File: src/rtl/srf05_controller_pkg.sv
// rtl/srf05_controller_pkg.sv - shared types and constants for the SRF05 range controller
package srf05_controller_pkg;

    localparam int DIST_W     = 15;
    localparam int US_CNT_W   = 17;
    localparam int US_PER_SEC = 1_000_000;

    // Largest echo width that fits in the distance output.
    localparam logic [US_CNT_W-1:0] DIST_MAX = US_CNT_W'((1 << DIST_W) - 1);

    typedef enum logic [2:0] {
        ST_IDLE      = 3'd0,
        ST_TRIG      = 3'd1,
        ST_WAIT_RISE = 3'd2,
        ST_MEASURE   = 3'd3,
        ST_HOLDOFF   = 3'd4
    } state_t;

    // Clamp a microsecond count to the distance range before dropping the upper bits.
    function automatic logic [DIST_W-1:0] sat_dist(input logic [US_CNT_W-1:0] v);
        logic [DIST_W-1:0] r;
        if (v > DIST_MAX) begin
            r = {DIST_W{1'b1}};
        end else begin
            r = v[DIST_W-1:0];
        end
        return r;
    endfunction

endpackage

File: src/rtl/srf05_controller_us_tick_gen.sv
// rtl/srf05_controller_us_tick_gen.sv - restartable prescaler producing a one-cycle 1 us tick
module us_tick_gen
    import srf05_controller_pkg::*;
#(
    parameter int CLK_FREQ_HZ = 50_000_000
) (
    input  logic clock,
    input  logic reset,
    input  logic restart,
    output logic tick
);

    localparam int DIV = CLK_FREQ_HZ / US_PER_SEC;
    localparam int PW  = (DIV > 1) ? $clog2(DIV) : 1;
    localparam logic [PW-1:0] LAST = PW'(DIV - 1);

    logic [PW-1:0] cnt;

    // Count 0..DIV-1; a restart realigns the microsecond grid to the current cycle.
    always_ff @(posedge clock or posedge reset) begin
        if (reset) begin
            cnt <= '0;
        end else if (restart || (cnt == LAST)) begin
            cnt <= '0;
        end else begin
            cnt <= cnt + 1'b1;
        end
    end

    assign tick = (cnt == LAST);

endmodule

File: src/rtl/srf05_controller.sv
// rtl/srf05_controller.sv - SRF05 trigger/echo sequencer returning echo width in microseconds
module srf05_controller
    import srf05_controller_pkg::*;
#(
    parameter int CLK_FREQ_HZ = 50_000_000,
    parameter int TRIG_US     = 10,
    parameter int TIMEOUT_US  = 30000,
    parameter int HOLDOFF_US  = 50000
) (
    input  logic              clock,
    input  logic              reset,
    input  logic              start,
    input  logic              echo,
    output logic              trigger,
    output logic [DIST_W-1:0] distance,
    output logic              new_data,
    output logic              timeout,
    output logic              busy
);

    // Compare against limit-1 on a tick so each phase lasts exactly limit microseconds.
    localparam logic [US_CNT_W-1:0] TRIG_LAST    = US_CNT_W'(TRIG_US - 1);
    localparam logic [US_CNT_W-1:0] TIMEOUT_LAST = US_CNT_W'(TIMEOUT_US - 1);
    localparam logic [US_CNT_W-1:0] HOLDOFF_LAST = US_CNT_W'(HOLDOFF_US - 1);
    localparam logic [US_CNT_W-1:0] TIMEOUT_VAL  = US_CNT_W'(TIMEOUT_US);

    state_t              state;
    state_t              state_next;
    logic                state_chg;
    logic                tick;
    logic [US_CNT_W-1:0] us_cnt;

    logic echo_meta;
    logic echo_s;
    logic echo_prev;
    logic echo_rise;
    logic echo_fall;

    logic              load_dist;
    logic [DIST_W-1:0] dist_next;
    logic              nd_set;
    logic              to_set;

    logic trig_done;
    logic timeout_done;
    logic holdoff_done;

    // Two-flop synchronizer for the asynchronous echo pin, followed by registered edge pulses.
    always_ff @(posedge clock or posedge reset) begin
        if (reset) begin
            echo_meta <= 1'b0;
            echo_s    <= 1'b0;
            echo_prev <= 1'b0;
            echo_rise <= 1'b0;
            echo_fall <= 1'b0;
        end else begin
            echo_meta <= echo;
            echo_s    <= echo_meta;
            echo_prev <= echo_s;
            echo_rise <= echo_s & ~echo_prev;
            echo_fall <= ~echo_s & echo_prev;
        end
    end

    assign state_chg = (state_next != state);

    us_tick_gen #(
        .CLK_FREQ_HZ(CLK_FREQ_HZ)
    ) u_tick (
        .clock  (clock),
        .reset  (reset),
        .restart(state_chg),
        .tick   (tick)
    );

    // Microseconds spent in the current state; cleared on every transition.
    always_ff @(posedge clock or posedge reset) begin
        if (reset) begin
            us_cnt <= '0;
        end else if (state_chg) begin
            us_cnt <= '0;
        end else if (tick && (us_cnt != {US_CNT_W{1'b1}})) begin
            us_cnt <= us_cnt + 1'b1;
        end
    end

    assign trig_done    = tick && (us_cnt == TRIG_LAST);
    assign timeout_done = tick && (us_cnt == TIMEOUT_LAST);
    assign holdoff_done = tick && (us_cnt == HOLDOFF_LAST);

    // State register.
    always_ff @(posedge clock or posedge reset) begin
        if (reset) begin
            state <= ST_IDLE;
        end else begin
            state <= state_next;
        end
    end

    // Next-state and measurement-event decode; aborts take priority, then echo edges, then timeouts.
    always_comb begin
        state_next = state;
        load_dist  = 1'b0;
        dist_next  = '0;
        nd_set     = 1'b0;
        to_set     = 1'b0;
        case (state)
            ST_IDLE: begin
                if (start && !echo_s) begin
                    state_next = ST_TRIG;
                end
            end
            ST_TRIG: begin
                if (!start) begin
                    state_next = ST_IDLE;
                end else if (trig_done) begin
                    state_next = ST_WAIT_RISE;
                end
            end
            ST_WAIT_RISE: begin
                if (!start) begin
                    state_next = ST_IDLE;
                end else if (echo_rise) begin
                    state_next = ST_MEASURE;
                end else if (timeout_done) begin
                    to_set     = 1'b1;
                    state_next = ST_HOLDOFF;
                end
            end
            ST_MEASURE: begin
                if (!start) begin
                    state_next = ST_IDLE;
                end else if (echo_fall) begin
                    load_dist  = 1'b1;
                    dist_next  = sat_dist(us_cnt);
                    nd_set     = 1'b1;
                    state_next = ST_HOLDOFF;
                end else if (timeout_done) begin
                    load_dist  = 1'b1;
                    dist_next  = sat_dist(TIMEOUT_VAL);
                    nd_set     = 1'b1;
                    to_set     = 1'b1;
                    state_next = ST_HOLDOFF;
                end
            end
            ST_HOLDOFF: begin
                if (holdoff_done) begin
                    state_next = start ? ST_TRIG : ST_IDLE;
                end
            end
            default: begin
                state_next = ST_IDLE;
            end
        endcase
    end

    // Registered outputs; trigger and busy track the state being entered so they switch with it.
    always_ff @(posedge clock or posedge reset) begin
        if (reset) begin
            trigger  <= 1'b0;
            busy     <= 1'b0;
            new_data <= 1'b0;
            timeout  <= 1'b0;
            distance <= '0;
        end else begin
            trigger  <= (state_next == ST_TRIG);
            busy     <= (state_next != ST_IDLE);
            new_data <= nd_set;
            timeout  <= to_set;
            if (load_dist) begin
                distance <= dist_next;
            end
        end
    end

endmodule

File: config.mk
export PLATFORM = asap7
export DESIGN_NAME = srf05_controller
export DESIGN_NICKNAME = d
export VERILOG_FILES = /design/src/rtl/srf05_controller_pkg.sv /design/src/rtl/srf05_controller_us_tick_gen.sv /design/src/rtl/srf05_controller.sv
export SDC_FILE = /design/constraint.sdc
export NUM_CORES = 1
export LEC_CHECK = 0
export ABC_AREA = 1
export ABC_CLOCK_PERIOD_IN_PS = 630
export BUFFER_PORTS_ARGS = -buffer_cell BUFx2_ASAP7_75t_R
export CAP_MARGIN = 20
export CORE_MARGIN = 2
export CORE_UTILIZATION = 55
export CORNER = WC
export CTS_CLUSTER_DIAMETER = 30
export CTS_CLUSTER_SIZE = 10
export DETAILED_ROUTE_END_ITERATION = 16
export HOLD_SLACK_MARGIN = 12.0
export PLACE_DENSITY = 0.75
export SYNTH_ARGS = -nofsm -noshare
export SYNTH_HDL_FRONTEND = slang
export SYNTH_SLANG_ARGS = --single-unit
File: constraint.sdc
# times in ps, capacitances in fF
create_clock -name clock -period 630 [get_ports clock]
set_input_delay 126 -clock clock [delete_from_list [all_inputs] [get_ports clock]]
set_output_delay 126 -clock clock [all_outputs]
set_load 0.5 [all_outputs]
==> results of run 1 <==
## cell usage after synthesis (all sizes together)
master     number  area (um^2)
NOR2           35         3.30
AND5            2        0.233
OR4             2        0.219
XNOR2           5        0.802
DFFASRHQN      50         19.0
AO21           18         1.57
BUF             9        0.889
AOI21           5        0.583
XOR2            5        0.802
OAI21          23         2.68
OAI22          11         1.60
TIEHI           1       0.0437
NOR3            6         1.09
AND4            4        0.452
INV            63         2.86
AND3           14         1.46
OR2             2        0.175
OA21            3        0.306
OA211           2        0.233
NAND2          33         3.30
AND2           15         1.37
OR3             2        0.175
AOI211          3        0.525
NAND3          11         2.29
## path summary, 6_finish.rpt
path | from | slack, ps | end
worst min register to register | echo_meta$_DFF_PP0_ | 66 | echo_s$_DFF_PP0_
worst max register to register | u_tick.cnt[1]$_DFF_PP0_ | 47 | us_cnt[15]$_DFFE_PP0P_
worst min-delay path | echo | 32 | echo_meta$_DFF_PP0_
max in group asynchronous | reset | 407 | distance[3]$_DFFE_PP0P_
min in group asynchronous | reset | 74 | busy$_DFF_PP0_
worst max-delay path | u_tick.cnt[1]$_DFF_PP0_ | 47 | us_cnt[15]$_DFFE_PP0P_
## flip-flops by register name, indices dropped and copies added, names as in the netlist, 3 cells and up
name and flops:
distance 15, state 3, u_tick.cnt 6, us_cnt 17
## power by group
group / internal [mW] / switching (mW) / total, mW
Sequential: 0.0525 / 0.00208 / 0.0547
Combinational: 0.00502 / 0.0131 / 0.0185
Clock: 0.0170 / 0.0216 / 0.0386
## critical path, stage by stage (launching register included)
cell	delay, ps
DFFASRHQNx1	122
INVx1	36
NOR2x1	33
NAND3x2	53
NOR2x1	29
AOI21x1	28
INVx1	20
AND2x2	40
INVx1	20
NAND3x1	24
NAND2x2	56
NAND3x2	54
OAI22x1	32
## per-layer routing
metal | up-vias | routed length, um | track usage, %
M1 | 1131 | - | -
M2 | 1561 | 325 | 14.1
M3 | 151 | 380 | 11.1
M4 | 16 | 58 | 1.26
M5 | 0 | 11 | 1.08
M6 | 0 | 0 | 0
M7 | - | 0 | 0
## through the flow
| stage | total power [mW] | util (%) | instances | hold slack [ps] |
|---|---|---|---|---|
| floorplan | 0.0723 | - | 373 | 67.2 |
| global placement | 0.0746 | 63.6 | 461 | 67.5 |
| detailed placement | 0.0750 | 63.6 | 461 | 68.3 |
| CTS | 0.113 | 64.6 | 469 | 28.5 |
| global route | 0.117 | 64.6 | 469 | 21.3 |
| finish | 0.112 | 64.6 | 469 | 31.9 |
## cells by family after synthesis
kind of cell / after synthesis / synth area share (%)
AOI/OAI and AO/OA: 65 / 16.4
buffers and inverters: 72 / 8.16
DFF: 50 / 41.3
xor gates and xnor gates: 10 / 3.49
other: 1 / 0.0953
and+or+nand+nor: 126 / 30.6
## final cells by class
class                           instances  share of cell area (%)
Clock buffer                            8                    1.56
Tie cell                               50                    4.19
Inverter                               63                    5.50
Timing Repair Buffer                   31                    4.38
Sequential cell                        50                    36.3
Multi-Input combinational cell        201                    44.4
Tap cell                               66                    3.69
==> results.json, run 1 <==
{
  "grt_remaining_overflow": 0,
  "min_path_cells": 1,
  "final_area_um2": 52.2,
  "r2r_cells": 12,
  "period_minus_slack_ps": 583,
  "powerDensity_mw_per_mm2": 2140,
  "critPathRequiredTime_ps": 683,
  "first_pass_iters": 4,
  "fillCellCount": 437,
  "start_util_pct": 56.8,
  "hpwl_um": 638,
  "vdd_ir_drop_max_v": 0.00106,
  "place_ws_ps": 57.6,
  "drive_gt1_share_pct": 24.8,
  "die_y_um": 13.1,
  "finalSetupViolations": 0,
  "grt_pass1_vias": 2711,
  "drt_iter0_drc": 59,
  "cp-end-kind": "flip-flop",
  "syn_area_um2": 45.9,
  "finalWeightedCongestion": 0.571,
  "cts_hold_buf": 0,
  "hold_viol_final": 0,
  "placed_area_um2": 51.4,
  "die_area_um2": 173,
  "yosys_warnings": 1,
  "layout_commonest_cell": "INVx1",
  "wl_um": 776,
  "yosysSeqAreaShare_pct": 41.3,
  "postRouteAntennaNets": 0,
  "post_cts_resized": 0,
  "area_delta_synth_final_pct": 13.7,
  "track_usage_pct": 5.68,
  "cap_violations": 0,
  "route.vias.total": 2859,
  "clock_skew_ps": 10.3,
  "startpoint_type": "flip-flop",
  "slew_headroom_pct": 42.4,
  "seqCellArea_um2": 19.0,
  "cts_tree": "built",
  "setup_ws_ps": 47.5,
  "multiInputGateArea_um2": 23.2,
  "leakagePower_nw": 539,
  "avgSynthCellArea_um2": 0.142,
  "coreArea_um2": 80.8,
  "synthCells": 324,
  "numPortBuffers": 22,
  "rsz0062_at_grt": "false",
  "viasPerCell": 6.10,
  "drc": 0,
  "setup_tns_ps": 0,
  "cts_buffers": 5,
  "htree_levels": 2,
  "outcome": "finished, final reports clean",
  "final_cell_mix": "INVx1, DFFASRHQNx1, TIEHIx1",
  "crit_path_max_fanout": 9,
  "grt_start_max_net_pins": 30,
  "path_clk_slew_ps": 63,
  "clkLatencyLatePin_ps": 85,
  "nNetsFinal": 406,
  "slew_viol_final": 0,
  "max_freq_mhz": 1720,
  "hold_path.class": "input pin to flip-flop",
  "antennaDiodeCount": 0,
  "avgRoutedWirePerCell_um": 1.65,
  "synth_seq_cells": 50,
  "cts_buffer_depth": 2,
  "timing.final.crit_share_pct": 92.5,
  "cts-root-buf": "BUFx2",
  "io_pins": 23,
  "tightest_slew_ps": 184,
  "arrival_ps": 635,
  "grt_pass1_wl_mm": 1.33,
  "crit_type": "flip-flop to flip-flop",
  "cts_setup_buffers": 0,
  "cts.sinks": 50,
  "rows": 33,
  "synth.distinct_cells": 37,
  "die_w_um": 13.1
}
(Power assumes the default switching activity.)
==> run 2, diff against run 1 <==
- ABC_CLOCK_PERIOD_IN_PS: 630 -> 483
- PLACE_DENSITY: 0.75 -> 0.78
- SLEW_MARGIN: unset -> 5
- clock period: 630 -> 483 ps (I/O delays scaled with it)
==> results.json, run 2 (synthesized netlist as in run 1, its figures left out) <==
{
  "outcome": "complete, but fails checks",
  "violations": "setup timing",
  "layout_commonest_cell": "BUFx2",
  "die_area_um2": 173,
  "path_cells": "INVx1 > NOR2x1 > NAND3x1 > NOR2x1 > AOI21x1 > NOR2x1 > AOI21x1 > OAI21x1 > NAND2x2 > BUFx12f > NAND3x2 > AOI21x1",
  "final_cell_mix": "BUFx2, INVx1, DFFASRHQNx1, TIEHIx1, NOR2x1",
  "coreArea_um2": 80.8,
  "dp_cells": 533,
  "top_usage_layer": "M2",
  "grt_pass1_wl_mm": 1.51,
  "layout.cells.non_filler": 565,
  "top_regs": "us_cnt: 17 flops, distance: 15 flops, u_tick.cnt: 6 flops",
  "gr-usage-m3_pct": 13.3,
  "max_freq_mhz": 1910,
  "grt_pass1_vias": 3101,
  "grt_start_max_net_pins": 33,
  "m4_usage_pct": 1.37,
  "wl_um": 918,
  "tightest_slew_ps": 207,
  "r2r_cells": 12,
  "route.vias.total": 3391,
  "final_util_pct": 75.3,
  "slew_headroom_pct": 35.2,
  "viasPerCell": 6.00,
  "cts_tree": "built",
  "place_ws_ps": -41.4,
  "min_path_cells": 3,
  "largest_register_ffs": 17,
  "path_clk_slew_ps": 74,
  "antennaDiodeCount": 0,
  "first_pass_iters": 3,
  "avgRoutedWirePerCell_um": 1.62,
  "period_minus_slack_ps": 522,
  "grt_remaining_overflow": 0,
  "cts_buffers": 5,
  "m4_length_um": 80,
  "nNetsFinal": 502,
  "vdd_ir_drop_max_v": 0.00121,
  "arrival_ps": 583,
  "leakagePower_nw": 738,
  "clkLatencyLatePin_ps": 91,
  "numPortBuffers": 22,
  "critPathSlowestCell": "DFFASRHQNx1",
  "cts.sinks": 50,
  "hpwl_um": 703,
  "finalWeightedCongestion": 0.611,
  "cap_violations": 0,
  "die_w_um": 13.1,
  "rows": 33,
  "drt_iter0_drc": 40,
  "fillCellCount": 363,
  "final_area_um2": 60.8,
  "startpoint_type": "flip-flop",
  "track_usage_pct": 6.51,
  "area_delta_synth_final_pct": 32.5,
  "timing.final.crit_share_pct": 108,
  "m2_usage_pct": 15.3,
  "drc": 0,
  "io_pins": 23,
  "critPathRequiredTime_ps": 544,
  "clock_skew_ps": 11.3,
  "crit_path_max_fanout": 6,
  "top_register": "us_cnt",
  "powerDensity_mw_per_mm2": 2470,
  "postRouteAntennaNets": 0,
  "crit_type": "flip-flop to flip-flop",
  "start_util_pct": 56.8,
  "cts-root-buf": "BUFx2",
  "placed_area_um2": 57.0,
  "slowest_delay_ps": 137,
  "setup_ws_ps": -39.3,
  "htree_levels": 2,
  "rsz0062_at_grt": "true",
  "cts_buffer_depth": 2,
  "slew_viol_final": 0,
  "hold_path.class": "input pin to flip-flop",
  "cp-end-kind": "flip-flop",
  "die_y_um": 13.1,
  "drive_gt1_share_pct": 41.3,
  "drt-m2-wl_um": 348,
  "finalSetupViolations": 24,
  "dr_wl_m3_um": 473,
  "hold_viol_final": 0
}
[run 2: critical path: cells and delay by family, from the launching register on]
kind            cells  cell delay (ps)
buf+inv             2               73
compound gates      4              111
flops               1              137
simple gates        6              167
[run 2: stage by stage]
stage	hold WS (ps)	total power [mW]	setup TNS, ps
2_1_floorplan	67.2	0.0946	-829
3_3_place_gp	67.9	0.102	-600
3_5_place_dp	68.5	0.103	-680
4_1_cts	17.7	0.148	-603
5_1_grt	37.2	0.155	-1079
6_report	44.4	0.150	-696
[run 2: area by class of cell]
cell class | count | area (um^2) | area share (%)
Clock buffer | 5 | 0.365 | 0.599
Clock inverter | 3 | 0.248 | 0.407
Inverter | 63 | 3.00 | 4.94
Multi-Input combinational cell | 204 | 24.3 | 39.9
Sequential cell | 50 | 19.0 | 31.2
Tap cell | 66 | 1.92 | 3.16
Tie cell | 50 | 2.19 | 3.59
Timing Repair Buffer | 124 | 9.89 | 16.2
[run 2: per-layer routing]
| layer | vias up | share of wire, % |
|---|---|---|
| M5 | 0 | 1.6 |
| M1 | 1325 | - |
| M6 | 0 | 0 |
| M4 | 18 | 8.7 |
| M2 | 1863 | 38 |
| M7 | - | 0 |
| M3 | 185 | 52 |
[run 2: path summary, 6_finish.rpt]
| check | from | endpoint | slack [ps] |
|---|---|---|---|
| max | us_cnt[11]$_DFFE_PP0P_ | u_tick.cnt[1]$_DFF_PP0_ | -39 |
| min | echo | echo_meta$_DFF_PP0_ | 44 |
| max reg2reg | us_cnt[11]$_DFFE_PP0P_ | u_tick.cnt[1]$_DFF_PP0_ | -39 |
| min reg2reg | echo_meta$_DFF_PP0_ | echo_s$_DFF_PP0_ | 65 |
| max in group asynchronous | reset | us_cnt[3]$_DFFE_PP0P_ | 301 |
| min in group asynchronous | reset | distance[11]$_DFFE_PP0P_ | 46 |
[run 2: what timing repair did]
action / 4_1_cts / 5_1_grt
hold buffers: 1 / 1
pin swaps: 21 / 23
hold endpoints to repair: 1 / 1
setup buffers: 13 / 6
resized for setup: 14 / 11
cloned: 3 / 0
setup endpoints to repair: 23 / 40
[run 2: power by group]
group	internal, mW	switching [mW]	total (mW)
combinational	0.0137	0.0218	0.0361
sequential	0.0685	0.00191	0.0705
clock	0.0111	0.0323	0.0434
==> run 3, diff against run 2 <==
==> constraint.sdc (replaced) <==
# times in ps, capacitances in fF
create_clock -name clock -period 483 [get_ports clock]
set_input_delay 48.3 -clock clock [delete_from_list [all_inputs] [get_ports clock]]
set_output_delay 48.3 -clock clock [all_outputs]
set_load 0.5 [all_outputs]
==> results.json, run 3 (synthesized netlist as in run 1, its figures left out) <==
{
  "crit_path_start": "us_cnt[9]$_DFFE_PP0P_",
  "wl_um": 970,
  "crit_path_max_fanout": 5,
  "critPathRequiredTime_ps": 543,
  "path_clk_slew_ps": 77,
  "die_y_um": 13.1,
  "layout_commonest_cell": "BUFx2",
  "startpoint_type": "flip-flop",
  "avgRoutedWirePerCell_um": 1.68,
  "grt_pass1_vias": 3404,
  "grt_remaining_overflow": 0,
  "slew_headroom_pct": 29.7,
  "track_usage_pct": 6.82,
  "hold_path.class": "input pin to flip-flop",
  "grt_pass1_wl_mm": 1.59,
  "place_ws_ps": -38.7,
  "cp-end-kind": "flip-flop",
  "rsz0062_at_grt": "true",
  "max_freq_mhz": 1930,
  "numPortBuffers": 22,
  "cts_buffer_depth": 2,
  "start_util_pct": 56.8,
  "leakagePower_nw": 768,
  "drt_iter0_drc": 48,
  "setup_ws_ps": -35.7,
  "m4_length_um": 83,
  "antennaDiodeCount": 0,
  "hold_viol_final": 0,
  "arrival_ps": 579,
  "io_pins": 23,
  "largest_register_ffs": 17,
  "crit_type": "flip-flop to flip-flop",
  "postRouteAntennaNets": 0,
  "cts_buffers": 5,
  "fin_total_pwr_mw": 0.152,
  "setup_tns_ps": -640,
  "dr_wl_m3_um": 519,
  "final_cell_mix": "BUFx2, INVx1, DFFASRHQNx1, TIEHIx1, NOR2x1",
  "timing.final.crit_share_pct": 107,
  "finalSetupViolations": 25,
  "layout.cells.non_filler": 578,
  "cts-root-buf": "BUFx2",
  "cts.sinks": 50,
  "final_util_pct": 76.7,
  "drc": 0,
  "rows": 33,
  "clock_skew_ps": 12.8,
  "die_area_um2": 173,
  "powerDensity_mw_per_mm2": 2450,
  "nNetsFinal": 515,
  "route.vias.total": 3550,
  "slew_viol_final": 0,
  "hpwl_um": 727,
  "drive_gt1_share_pct": 43.0,
  "clkLatencyLatePin_ps": 90,
  "coreArea_um2": 80.8,
  "violations": "setup timing",
  "top_register": "us_cnt",
  "dp_cells": 540,
  "outcome": "complete, but fails checks",
  "tightest_slew_ps": 225,
  "reg2reg_from": "us_cnt[9]$_DFFE_PP0P_",
  "cts_tree": "built",
  "min_from": "echo",
  "cap_violations": 0,
  "grt_start_max_net_pins": 35,
  "finalWeightedCongestion": 0.623,
  "area_delta_synth_final_pct": 35.0,
  "htree_levels": 2,
  "drt-m2-wl_um": 349,
  "top_regs": "us_cnt: 17 flops, distance: 15 flops, u_tick.cnt: 6 flops",
  "die_w_um": 13.1,
  "vdd_ir_drop_max_v": 0.00123,
  "viasPerCell": 6.14,
  "period_minus_slack_ps": 519,
  "first_pass_iters": 4
}
## run 3: path summary, 6_finish.rpt
path                                            end  slack [ps]  cells past startpoint
setup / recovery              us_cnt[5]$_DFFE_PP0P_         -36                     12
hold / removal                  echo_meta$_DFF_PP0_          25                      4
setup reg to reg              us_cnt[5]$_DFFE_PP0P_         -36                     12
hold reg to reg                    echo_s$_DFF_PP0_          68                      1
max in group asynchronous    us_cnt[16]$_DFFE_PP0P_         299                      4
min in group asynchronous  distance[10]$_DFFE_PP0P_          30                      3
## run 3: routing by layer
layer | vias to the layer above | GRT usage [%] | part of all wire [%]
M3 | 223 | 15.0 | 54
M6 | 0 | 0 | 0
M5 | 0 | 1.31 | 1.9
M7 | - | 0 | 0
M1 | 1352 | - | -
M2 | 1960 | 15.2 | 36
M4 | 15 | 1.19 | 8.6
## run 3: power by group
group          total [mW]  internal (mW)  switching, mW
Combinational      0.0373         0.0151         0.0216
Clock              0.0435         0.0111         0.0324
Sequential         0.0707         0.0685        0.00213
## run 3: final cells by class
type | count | area, um^2
inverters | 63 | 2.99
multi-input cells | 204 | 24.3
flip-flops and latches | 50 | 19.0
well taps | 66 | 1.92
fillers | 357 | 18.9
clock inverters | 3 | 0.248
clock buffers | 5 | 0.365
tie cells | 50 | 2.19
repair buffers | 137 | 11.0
## run 3: critical path: stages, from the launching register on
cell,delay (ps)
DFFASRHQNx1,133
BUFx3,47
AND2x4,30
AND3x1,41
NAND2x1,18
OAI21x1,26
INVx1,21
OAI21x1,24
NAND3x1,22
NAND2x2,32
BUFx12f,36
NAND3x2,27
OAI22x1,27
## run 3: repair_timing
action	CTS	global route
gates cloned	4	0
endpoints found under the hold margin	34	0
gates resized for setup	17	10
hold buffers	4	0
pin swaps	18	17
endpoints found under the setup margin	23	38
setup buffers	17	5
## run 3: per-stage QoR
step	hold slack [ps]	area, um^2
detailed placement	55.2	57.6
CTS	21.0	61.3
floorplan	29.4	48.1
finish	25.3	62.0
global placement	55.2	57.6
global route	20.0	62.0
